## config.mk

```make
export PLATFORM = asap7
export DESIGN_NAME = gcd_scheduler
export DESIGN_NICKNAME = d
export VERILOG_FILES = /design/src/rtl/gcd_scheduler.sv
export SDC_FILE = /design/constraint.sdc
export NUM_CORES = 1
export LEC_CHECK = 0
export BUFFER_PORTS_ARGS = -buffer_cell BUFx2_ASAP7_75t_R
export CAP_MARGIN = 20
export CORE_ASPECT_RATIO = 1.1
export CORE_UTILIZATION = 49
export CORNER = BC
export DETAILED_ROUTE_END_ITERATION = 16
export GPL_TIMING_DRIVEN = 0
export MAX_ROUTING_LAYER = M5
export PLACE_DENSITY_LB_ADDON = 0.3
export SYNTH_ARGS = -nofsm -noshare
export SYNTH_HDL_FRONTEND = slang
export SYNTH_SLANG_ARGS = --single-unit
```

## constraint.sdc

```tcl
# times in ps, capacitances in fF
create_clock -name clk -period 200 [get_ports clk]
set_clock_uncertainty 5 [all_clocks]
set_input_delay 40 -clock clk [delete_from_list [all_inputs] [get_ports clk]]
set_output_delay 40 -clock clk [all_outputs]
set_load 1 [all_outputs]
```

## src/rtl/gcd_scheduler.sv

```systemverilog
// Round-robin arbiter sharing one GCD engine between two requesters.
// Latches operands on grant, starts the engine, and acks the owner with the result or a timeout.
module gcd_scheduler #(
    parameter int unsigned WIDTH      = 8,
    parameter int unsigned MAX_CYCLES = 255
) (
    input  logic             clk,
    input  logic             rst,
    input  logic             req0,
    input  logic             req1,
    input  logic [WIDTH-1:0] x0,
    input  logic [WIDTH-1:0] y0,
    input  logic [WIDTH-1:0] x1,
    input  logic [WIDTH-1:0] y1,
    output logic             ack0,
    output logic             ack1,
    output logic [WIDTH-1:0] result,
    output logic             err,
    output logic             busy,
    output logic             owner,
    output logic             eng_start,
    output logic [WIDTH-1:0] eng_x,
    output logic [WIDTH-1:0] eng_y,
    input  logic             eng_done,
    input  logic [WIDTH-1:0] eng_result
);

    localparam int unsigned CW = $clog2(MAX_CYCLES) + 1;
    localparam logic [CW-1:0] LastCount = CW'(MAX_CYCLES - 1);

    typedef enum logic [1:0] {
        StIdle,
        StStart,
        StWait,
        StAck
    } state_t;

    state_t           state_q, state_d;
    logic             owner_q, owner_d;
    logic             prio_q, prio_d;
    logic             err_q, err_d;
    logic [WIDTH-1:0] result_q, result_d;
    logic [WIDTH-1:0] eng_x_q, eng_x_d;
    logic [WIDTH-1:0] eng_y_q, eng_y_d;
    logic [CW-1:0]    count_q, count_d;

    logic             grant;
    logic [WIDTH-1:0] grant_x;
    logic [WIDTH-1:0] grant_y;

    // Requester 1 wins when it is alone or when both ask and prio points at it.
    assign grant   = req1 && (!req0 || prio_q);
    assign grant_x = grant ? x1 : x0;
    assign grant_y = grant ? y1 : y0;

    always_ff @(posedge clk or posedge rst) begin
        if (rst) begin
            state_q  <= StIdle;
            owner_q  <= 1'b0;
            prio_q   <= 1'b0;
            err_q    <= 1'b0;
            result_q <= '0;
            eng_x_q  <= '0;
            eng_y_q  <= '0;
            count_q  <= '0;
        end else begin
            state_q  <= state_d;
            owner_q  <= owner_d;
            prio_q   <= prio_d;
            err_q    <= err_d;
            result_q <= result_d;
            eng_x_q  <= eng_x_d;
            eng_y_q  <= eng_y_d;
            count_q  <= count_d;
        end
    end

    always_comb begin
        state_d  = state_q;
        owner_d  = owner_q;
        prio_d   = prio_q;
        err_d    = err_q;
        result_d = result_q;
        eng_x_d  = eng_x_q;
        eng_y_d  = eng_y_q;
        count_d  = count_q;
        unique case (state_q)
            StIdle: begin
                if (req0 || req1) begin
                    owner_d = grant;
                    eng_x_d = grant_x;
                    eng_y_d = grant_y;
                    if (grant_x == '0 || grant_y == '0) begin
                        // gcd(a, 0) == a, so no engine run is needed
                        result_d = grant_x | grant_y;
                        err_d    = 1'b0;
                        state_d  = StAck;
                    end else begin
                        state_d = StStart;
                    end
                end
            end
            StStart: begin
                count_d = '0;
                state_d = StWait;
            end
            StWait: begin
                if (eng_done) begin
                    result_d = eng_result;
                    err_d    = 1'b0;
                    state_d  = StAck;
                end else if (count_q == LastCount) begin
                    result_d = '0;
                    err_d    = 1'b1;
                    state_d  = StAck;
                end else begin
                    count_d = count_q + CW'(1);
                end
            end
            StAck: begin
                prio_d  = !owner_q;
                state_d = StIdle;
            end
            default: state_d = StIdle;
        endcase
    end

    assign eng_start = (state_q == StStart);
    assign ack0      = (state_q == StAck) && !owner_q;
    assign ack1      = (state_q == StAck) && owner_q;
    assign busy      = (state_q != StIdle);
    assign owner     = owner_q;
    assign result    = result_q;
    assign err       = err_q;
    assign eng_x     = eng_x_q;
    assign eng_y     = eng_y_q;

endmodule

```

==> results of run 1 <==
## cell usage after synthesis, drive strengths merged, types with 2 or more instances
library cell   n
OAI21         13
DFFASRHQN     38
INV           36
AO211          2
AND2           5
AND3          27
BUF           14
OA211          3
NOR2           4
NAND2         24
AO21          27
OR4           18
AOI21          2
OR2           13
OR3            5
OA21          33
## timing repair
action | CTS | global route
hold endpoints to repair | 0 | 1
gates resized for setup | 11 | 10
endpoints found under the setup margin | 13 | 17
setup buffers | 19 | 4
hold buffers | 0 | 2
cloned | 0 | 2
pin swaps | 10 | 16
## area by class of cell
type | instances | area share, %
clock buffers | 7 | 1.57
tie cells | 38 | 3.38
multi-input cells | 188 | 39.4
clock inverters | 1 | 0.178
repair buffers | 101 | 16.9
plain buffers | 12 | 2.13
flip-flops and latches | 38 | 29.3
well taps | 64 | 3.79
inverters | 36 | 3.29
## path summary, 6_finish.rpt
| check | start | to | slack, ps | cells past startpoint |
|---|---|---|---|---|
| hold reg to reg | owner | owner | 42 | 1 |
| setup reg to reg | prio_q | result[0] | -5 | 6 |
| setup / recovery | prio_q | result[0] | -5 | 6 |
| hold / removal | rst | eng_x[7] | 14 | 4 |
| max in group asynchronous | rst | eng_x[2] | 110 | 6 |
| min in group clk | req0 | owner | 21 | 3 |
## worst min-delay path: cells and delay by family
| kind | cells | cell delay (ps) |
|---|---|---|
| buf+inv | 4 | 45 |
## stage by stage
step                setup TNS (ps)  utilization [%]
floorplan                     -174                -
global route                 -66.6             70.3
finish                       -35.4             70.3
detailed placement            -258             63.9
global placement              -248             63.9
CTS                          -43.2             68.3
## layer usage
metal	GRT usage [%]	vias up	wire length, microns
M7	-	-	0
M4	2.38	54	92
M2	21.9	1636	300
M3	18.9	255	423
M5	3.88	0	44
M1	-	1202	-
M6	-	0	0
## flip-flops by register name, indices dropped and copies added (netlist names)
register  cells
count_q       9
eng_x         8
eng_y         8
err           1
owner         1
prio_q        1
result        8
state_q       2
## cell families (layout without fill, tap and decap cells)
| group | after synthesis | after routing | synth area share [%] |
|---|---|---|---|
| compound gates | 86 | 86 | 25.7 |
| xor+xnor | 2 | 2 | 0.894 |
| buf+inv | 50 | 157 | 7.85 |
| flops | 38 | 38 | 40.2 |
| other cells | 1 | 38 | 0.122 |
| simple gates | 99 | 100 | 25.2 |
## power groups by stage
| stage | combinational, W | sequential [W] | clock (W) |
|---|---|---|---|
| floorplan | 0.000707 | 0.000553 | 0 |
| global placement | 0.000907 | 0.000562 | 0 |
| detailed placement | 0.000913 | 0.000566 | 0 |
| CTS | 0.00102 | 0.000554 | 0.000194 |
| global route | 0.00111 | 0.000562 | 0.000204 |
| finish | 0.00106 | 0.000555 | 0.000192 |
==> results by group, run 1 <==
Hold path
  – Hold Path Class: in2async

Finish
  – Final std cells w/o fill: 485
  – Most frequent cells in the layout: 87 x BUFx2, 38 x DFFASRHQNx1, 38 x TIEHIx1, 33 x INVx1, 33 x OA21x2
  – Share of cells above drive strength 1: 45.8%
  – Multi-input logic area: 19.4 sq um
  – Fillers: 364
  – Commonest non-fill, non-tap cell in the layout: BUFx2
  – ANT cells: 0
  – # nets final: 465
  – Sequential cell area: 14.4 sq um
  – Area grow syn2layout: 37.2%
  – Post-route cell area: 49.2 sq um

Synthesis
  – Synth area leaders: DFFASRHQNx1 40%, OA21x2 9.4%, AND3x1 6.6%
  – Avg Inst Size Synth: 0.130 sq um
  – Mapped Cells: 276
  – Synth cell types: 32
  – Register area share after synthesis: 40.2%
  – Synthesis-stage register bit count: 38
  – Yosys top cell area share: 40.2%
  – Post-Syn Area: 35.9 sq um
  – Ys Warns: 1
  – Async set-or-reset flop fraction in the synthesized netlist: 100%
  – Synth area leader: DFFASRHQNx1
  – Post-synth top flop: DFFASRHQNx1

Setup path
  – Critical path launch point type: register
  – Data arrival, critical path: 227 ps
  – CP Buf/Inv Count: 1
  – WS Path Type: reg2reg
  – Cells along the critical path: AND2x4 > OR4x1 > AND5x2 > BUFx12f > OAI21x1 > OA21x2
  – Critical path's largest stage delay: 60 ps
  – Largest driver fanout on the critical path: 8
  – CP max-delay cell: DFFASRHQNx1
  – Critical Path RT: 222 ps
  – Endpoint type of the worst setup path: register
  – CP delay by family, top: simple AND/OR/NAND/NOR gates

Power and ir drop
  – PwrDens: 36800 nW/um^2
  – Seq pwr share: 30.7%
  – Clock power frac: 10.6%
  – Worst vdd rail ir drop: 7090 uV
  – Net Sw Frac: 37.6%
  – Logic pwr share: 58.7%
  – Design Power: 0.00181 W
  – Leakage: 27.8 nW
  – Internal Power: 0.00113 W
  – Psw: 0.000679 W

Placement
  – Port bufs: 73
  – Area after DPL: 44.7 sq um
  – GP Congestion: 0.586
  – Final HPWL DP: 654 microns
  – Worst slack, placed: -32.2 ps
  – Placed insts: 450

Timing
  – RSZ-0062 raised after global routing: yes
  – Fmax: 4.88 GHz
  – Setup ws final: -5.07 ps
  – Period minus WS final: 205 ps
  – Max-slew violations: 0
  – # setup viols final: 9
  – WHS: 13.5 ps
  – Crit share post-route: 103%
  – Slew @ Worst Pin: 51.9 ps
  – Max-slew headroom: 83.8%
  – Final hold vios: 0

Die
  – I/O pin count: 75
  – Die span in y: 11.0 microns
  – Die extent in x: 10.2 microns
  – FP Rows: 32
  – Die Area: 111 sq um
  – Placeable core area: 70.0 sq um
  – Initial Util: 51.3%

Outcome
  – Failing checks: negative setup slack
  – Status: finished with violations

Detailed routing
  – Via Count: 3147
  – Drt total wl: 861 microns
  – Antenna Nets Post-Route: 0
  – Vias per inst: 6.49
  – Detailed-route wire length per cell: 1.78 microns
  – DR iter-0 viols: 59
  – Drt pass-1 iters: 4
  – Drt drc: 0

Run
  – Max-cap violations: 0

Clock tree
  – Maximum clock insertion buffer count: 2
  – Clock root buffer: BUFx2
  – Max H-tree Level: 2
  – Clock-pin transition on the worst setup and hold timing paths: 28 ps
  – CTS buffer count: 5
  – Clk sinks: 38
  – CTS tree: built
  – Clock Latency Late Sink: 40 ps

GRT
  – GRT Total Usage: 12.5%
  – Largest net degree at the start of global routing: 39
  – Vias in the first global route: 2994
  – First-pass GRT wire length: 1380 microns
  – Total grt overflow: 0
(Power assumes the default switching activity.)
==> inputs of run 2 (changes only) <==
Settings changed: CORE_UTILIZATION 49 to 30.
==> run 2 against run 1 <==
Against the previous run: the flow still finishes with violations (negative setup slack); sequential share of layout area increased by 0.40 points; sequential power increased by 0.7%; final cell count increased by 2.1%; critical endpoint is now result[7]; largest cell class unchanged; highest routed layer unchanged.
==> results by group, run 2 (same netlist as run 1, synthesis figures left out) <==
Setup path
  – Critical Path RT: 225 ps (+3 ps)
  – Critical path's largest stage delay: 49 ps (-11 ps)
  – FF-to-FF setup slack: -8 ps (-3 ps)
  – Cells along the critical path: OR3x2 > OR5x1 > AO221x2 > BUFx6f > OAI21x1 > OA21x2
  – WS Path Type: reg2reg
  – Critical path launch point type: register
  – CP Buf/Inv Count: 1 (unchanged)
  – CP max-delay cell: DFFASRHQNx1
  – Largest driver fanout on the critical path: 5 (-3)
  – CP delay by family, top: simple AND/OR/NAND/NOR gates
  – Endpoint type of the worst setup path: register
  – Data arrival, critical path: 233 ps (+6 ps)

Finish
  – Commonest non-fill, non-tap cell in the layout: BUFx2
  – Most frequent cells in the layout: 82 x BUFx2, 38 x DFFASRHQNx1, 38 x TIEHIx1, 33 x INVx1, 33 x OA21x2
  – ANT cells: 0 (unchanged)
  – Biggest register: count_q
  – Area grow syn2layout: 35.3%
  – Fillers: 657 (+80%)
  – Largest register FFs: 9 (unchanged)
  – # nets final: 455 (-2.2%)
  – Post-route cell area: 48.5 sq um (-1.4%)
  – Share of cells above drive strength 1: 43.8% (-2.0 points)

Clock tree
  – Clk sinks: 38 (unchanged)
  – Clock-pin transition on the worst setup and hold timing paths: 18 ps (-9 ps)
  – Max H-tree Level: 2 (unchanged)
  – Clock Latency Late Sink: 42 ps (+2 ps)
  – Maximum clock insertion buffer count: 2 (unchanged)
  – CTS tree: built
  – Clock root buffer: BUFx4
  – CTS buffer count: 5 (unchanged)

Die
  – Die span in y: 13.5 microns (+23%)
  – Die Area: 167 sq um (+50%)
  – Initial Util: 30.5% (-21 points)
  – Die extent in x: 12.4 microns (+22%)
  – FP Rows: 42 (+31%)
  – Placeable core area: 118 sq um (+68%)
  – I/O pin count: 75 (unchanged)

GRT
  – First-pass GRT wire length: 1460 microns (+5.9%)
  – Vias in the first global route: 3004 (+0.33%)
  – Largest net degree at the start of global routing: 21 (-46%)
  – GRT busiest layer: M2
  – GRT Total Usage: 8.87% (-3.7 points)
  – GRT M3 Usage: 13.7% (-5.3 points)
  – Total grt overflow: 0 (unchanged)
  – Routing usage on M4: 1.84% (-0.55 points)
  – M2 Resource Use GR: 15.5% (-6.4 points)

Hold path
  – Hold Path Class: in2reg

Power and ir drop
  – Seq pwr share: 31.1% (+0.4 points)
  – Leakage: 26.3 nW (-5.2%)
  – Clock power frac: 12.3% (+1.7 points)
  – PwrDens: 37100 nW/um^2 (+0.94%)
  – Net Sw Frac: 37.4% (-0.13 points)
  – Design Power: 0.00180 W (-0.43%)
  – Psw: 0.000674 W (-0.79%)
  – Logic pwr share: 56.6% (-2.1 points)
  – Worst vdd rail ir drop: 9760 uV (+38%)
  – Internal Power: 0.00113 W (-0.22%)

Timing
  – Max-slew headroom: 57.0% (-27 points)
  – Final hold vios: 0 (unchanged)
  – Slew @ Worst Pin: 137 ps (+85.6 ps)
  – # setup viols final: 9 (unchanged)
  – TNS Setup: -67.6 ps (-32.1 ps)
  – Max-slew violations: 0 (unchanged)
  – Fmax: 4.80 GHz (-1.5%)
  – Period minus WS final: 208 ps (+3.23 ps)
  – WHS: 20.5 ps (+7.03 ps)
  – RSZ-0062 raised after global routing: yes
  – Setup ws final: -8.29 ps (-3.23 ps)
  – Crit share post-route: 104% (+1.6 points)

Detailed routing
  – Detailed-route wire length per cell: 1.86 microns (+4.7%)
  – Drt drc: 0 (unchanged)
  – Vias per inst: 6.05 (-6.8%)
  – Antenna Nets Post-Route: 0 (unchanged)
  – Via Count: 2995 (-4.8%)
  – DR iter-0 viols: 37 (-37%)
  – Drt total wl: 920 microns (+6.9%)
  – Drt pass-1 iters: 2 (-2)

Placement
  – GP Congestion: 0.602 (+2.8%)
  – Port bufs: 73 (unchanged)
  – Area after DPL: 45.6 sq um (+1.9%)
  – Final HPWL DP: 721 microns (+10%)

Outcome
  – Failing checks: negative setup slack
  – Status: finished with violations

Run
  – Max-cap violations: 0 (unchanged)
[run 2: changes by cell type in the layout (fill, tap and decap cells not counted), moves of 2 or more]
cell	before	now
BUFx2	87	82
BUFx3	24	16
BUFx4	0	5
NAND2x1	20	22
NAND2x2	4	2
[run 2: power groups by stage]
stage	Combinational [W]	Clock, W	Sequential, W
2_1_floorplan	0.000707	0	0.000553
3_3_place_gp	0.000917	0	0.000568
3_5_place_dp	0.000923	0	0.000569
4_1_cts	0.00102	0.000223	0.000559
5_1_grt	0.00108	0.000230	0.000568
6_report	0.00102	0.000221	0.000559
[run 2: per-layer routing]
layer,share of wire [%],vias to the layer above,routed length (microns)
M7,0,-,0
M2,40,1608,367
M1,-,1181,-
M4,6.7,51,62
M5,5.3,0,49
M6,0,0,0
M3,48,155,441
[run 2: tightest hold or removal path: cells and delay by family]
family                 cells  cell delay (ps)
AO/OA/AOI/OAI              2               30
buffers and inverters      1               12
[run 2: area by class of cell]
| class | instances | area (sq um) | share of cell area [%] |
|---|---|---|---|
| sequential | 38 | 14.4 | 29.7 |
| timing repair buffer | 92 | 7.33 | 15.1 |
| clock inverter | 1 | 0.0875 | 0.180 |
| buffer | 12 | 1.04 | 2.13 |
| tie | 38 | 1.66 | 3.42 |
| multi-input combinational | 187 | 19.0 | 39.2 |
| clock buffer | 7 | 0.919 | 1.89 |
| tap | 84 | 2.45 | 5.05 |
| inverter | 36 | 1.62 | 3.33 |
[run 2: timing repair]
item,4_1_cts,5_1_grt
pin swaps,6,9
setup buffers,10,8
endpoints found under the hold margin,0,0
endpoints found under the setup margin,14,12
hold buffers,0,0
resized for setup,10,4
[run 2: stage by stage]
step	setup slack, ps	util (%)	cells
finish	-8.29	41.3	495
global route	-11.1	41.3	495
CTS	-16.0	40.7	488
detailed placement	-34.3	38.8	471
global placement	-34.6	38.5	470
floorplan	-24.0	-	313
[run 2: worst paths after layout]
check / startpoint / depth (start not counted) / to
min in group asynchronous: rst / 2 / eng_y[3]
max: count_q[3] / 6 / result[7]
min: x0[2] / 3 / eng_x[2]
max in group asynchronous: rst / 3 / eng_y[7]
min reg2reg: owner / 1 / owner
max reg2reg: count_q[3] / 6 / result[7]
==> inputs of run 3 (changes only) <==
--- a/config.mk
+++ b/config.mk
@@ -10,2 +10,3 @@
 export CORE_ASPECT_RATIO = 1.1
+export CORE_MARGIN = 2
 export CORE_UTILIZATION = 30
--- a/constraint.sdc
+++ b/constraint.sdc
@@ -5,2 +5,2 @@
 set_output_delay 40 -clock clk [all_outputs]
-set_load 1 [all_outputs]
+set_load 0.5 [all_outputs]
==> run 3 against run 2 <==
Against the previous run: the flow still finishes with violations (negative setup slack); total power rose by 1.8%; wire length rose by 9.9%; global-route usage fell by 1.8 points; largest cell class unchanged; non-clock buffer count rose by 4; critical path type unchanged; clock power barely moved; sequential cell count did not move; die area rose by 33%; clock-buffer cell count did not move; final cell count rose by 0.61%; critical path depth rose by 1.
==> results by group, run 3 (same netlist as run 1, synthesis figures left out) <==
Die
  – Die span in y: 15.5 microns (+15%)
  – I/O pin count: 75 (unchanged)
  – Initial Util: 31.3% (+0.74 points)
  – Die Area: 223 sq um (+33%)
  – Placeable core area: 115 sq um (-2.4%)
  – FP Rows: 41 (-2.4%)
  – Die extent in x: 14.4 microns (+16%)

Clock tree
  – Clock root buffer: BUFx4
  – CTS tree: built
  – Clock Latency Late Sink: 42 ps (about the same)
  – Clk sinks: 38 (unchanged)
  – CTS Hold Buffers Added: 0 (unchanged)
  – Clock-pin transition on the worst setup and hold timing paths: 19 ps (about the same)
  – CTS buffer count: 5 (unchanged)
  – Maximum clock insertion buffer count: 2 (unchanged)
  – Max H-tree Level: 2 (unchanged)

Power and ir drop
  – Worst vdd rail ir drop: 12700 uV (+30%)
  – PwrDens: 37200 nW/um^2 (+0.16%)
  – Leakage: 27.2 nW (+3.3%)

GRT
  – Total grt overflow: 0 (unchanged)
  – Largest net degree at the start of global routing: 22 (+4.8%)
  – Vias in the first global route: 2996 (-0.27%)
  – GRT Total Usage: 7.09% (-1.8 points)
  – First-pass GRT wire length: 1570 microns (+8.0%)

Setup path
  – WS Path Type: reg2reg
  – Cells along the critical path: AND2x4 > OR4x1 > AND5x2 > BUFx6f > BUFx12f > OAI21x1 > OA21x2
  – Critical Path RT: 226 ps (about the same)
  – Largest driver fanout on the critical path: 8 (+3)
  – Endpoint type of the worst setup path: register
  – CP delay by family, top: simple AND/OR/NAND/NOR gates
  – Critical path launch point type: register
  – Critical path's largest stage delay: 58 ps (+10 ps)
  – Data arrival, critical path: 236 ps (+3 ps)
  – CP Buf/Inv Count: 2 (+1)
  – CP max-delay cell: DFFASRHQNx1

Detailed routing
  – Detailed-route wire length per cell: 2.03 microns (+9.2%)
  – DR iter-0 viols: 98 (+160%)
  – Drt drc: 0 (unchanged)
  – Drt total wl: 1010 microns (+9.9%)
  – Antenna Nets Post-Route: 0 (unchanged)
  – Drt pass-1 iters: 2 (unchanged)
  – Via Count: 3123 (+4.3%)
  – Wire length on M3: 445 microns (+0.91%)
  – M4 Routed Length: 100 microns (+61%)
  – M2 WL: 385 microns (+4.9%)
  – Vias per inst: 6.27 (+3.6%)

Timing
  – # setup viols final: 9 (unchanged)
  – Slew @ Worst Pin: 134 ps (-3.82 ps)
  – Crit share post-route: 105% (+0.89 points)
  – Final hold vios: 0 (unchanged)
  – Max-slew violations: 0 (unchanged)
  – Period minus WS final: 210 ps (+1.77 ps)
  – Max-slew headroom: 58.2% (+1.2 points)
  – RSZ-0062 raised after global routing: yes
  – Setup ws final: -10.1 ps (-1.77 ps)
  – Fmax: 4.76 GHz (-0.84%)

Finish
  – Commonest non-fill, non-tap cell in the layout: BUFx2
  – Share of cells above drive strength 1: 45.0% (+1.2 points)
  – ANT cells: 0 (unchanged)
  – Multi-input logic area: 19.3 sq um (+1.4%)
  – Most frequent cells in the layout: 81 x BUFx2, 38 x DFFASRHQNx1, 38 x TIEHIx1, 33 x OA21x2, 32 x INVx1
  – Fillers: 648 (-1.4%)
  – # nets final: 460 (+1.1%)
  – Final std cells w/o fill: 498 (+0.61%)
  – Area grow syn2layout: 37.5%
  – Biggest register: count_q
  – Sequential cell area: 14.4 sq um (unchanged)
  – Largest register FFs: 9 (unchanged)
  – Final Util: 43.0% (+1.7 points)

Run
  – Max-cap violations: 0 (unchanged)

Placement
  – Final HPWL DP: 798 microns (+11%)
  – Placed insts: 469 (-0.42%)
  – Port bufs: 73 (unchanged)
  – GP Congestion: 0.625 (+3.9%)

Outcome
  – Failing checks: negative setup slack
  – Status: finished with violations

Hold path
  – Hold Path Class: in2reg
run 3: final timing paths:
path / startpoint / end / slack [ps] / cells after the start
setup / recovery: prio_q / result[3] / -10 / 7
hold / removal: x0[0] / eng_x[0] / 20 / 3
setup reg to reg: prio_q / result[3] / -10 / 7
hold reg to reg: err / err / 42 / 2
max in group asynchronous: rst / count_q[8] / 95 / 3
min in group asynchronous: rst / eng_y[4] / 24 / 2
run 3: timing repair:
| item | in CTS | in global routing |
|---|---|---|
| pin swaps | 14 | 6 |
| resized for setup | 14 | 3 |
| endpoints found under the setup margin | 15 | 11 |
| setup buffers | 18 | 3 |
| cloned | 1 | 0 |
run 3: report_power, final:
part | total [W] | leakage (nW) | switching, W | internal (W)
Sequential | 0.000559 | 4.46 | 0.000103 | 0.000456
Combinational | 0.00105 | 21.9 | 0.000463 | 0.000590
Clock | 0.000221 | 0.826 | 0.000102 | 0.000119
Total | 0.00183 | 27.2 | 0.000668 | 0.00116
run 3: layer usage:
layer | GRT usage (%) | vias up | share of wire, %
M4 | 2.33 | 59 | 9.9
M7 | - | - | 0
M5 | 2.81 | 0 | 7.8
M6 | - | 0 | 0
M2 | 11.7 | 1697 | 38
M1 | - | 1192 | -
M3 | 9.98 | 175 | 44
run 3: cell type report:
class | instances | area share, %
Inverter | 36 | 3.31
Clock inverter | 1 | 0.177
Tap cell | 82 | 4.85
Timing Repair Buffer | 95 | 15.7
Multi-Input combinational cell | 188 | 39.1
Sequential cell | 38 | 29.2
Buffer | 13 | 2.42
Tie cell | 38 | 3.37
Clock buffer | 7 | 1.86
run 3: per-stage QoR:
step | hold slack [ps] | setup TNS [ps] | power, W | cell area (sq um) | setup WS [ps]
final | 20.4 | -77.4 | 0.00183 | 49.3 | -10.1
after CTS | 19.9 | -58.6 | 0.00182 | 49.0 | -6.95
after global routing | 19.4 | -112 | 0.00191 | 49.3 | -13.7
after global placement | 38.2 | -280 | 0.00147 | 45.3 | -34.5
after floorplan | 36.2 | -174 | 0.00124 | 37.5 | -24.0
after detailed placement | 38.7 | -284 | 0.00148 | 45.5 | -34.9
run 3: worst min-delay path: stages:
cell,delay (ps)
BUFx2,12
AO21x1,14
OA21x2,15
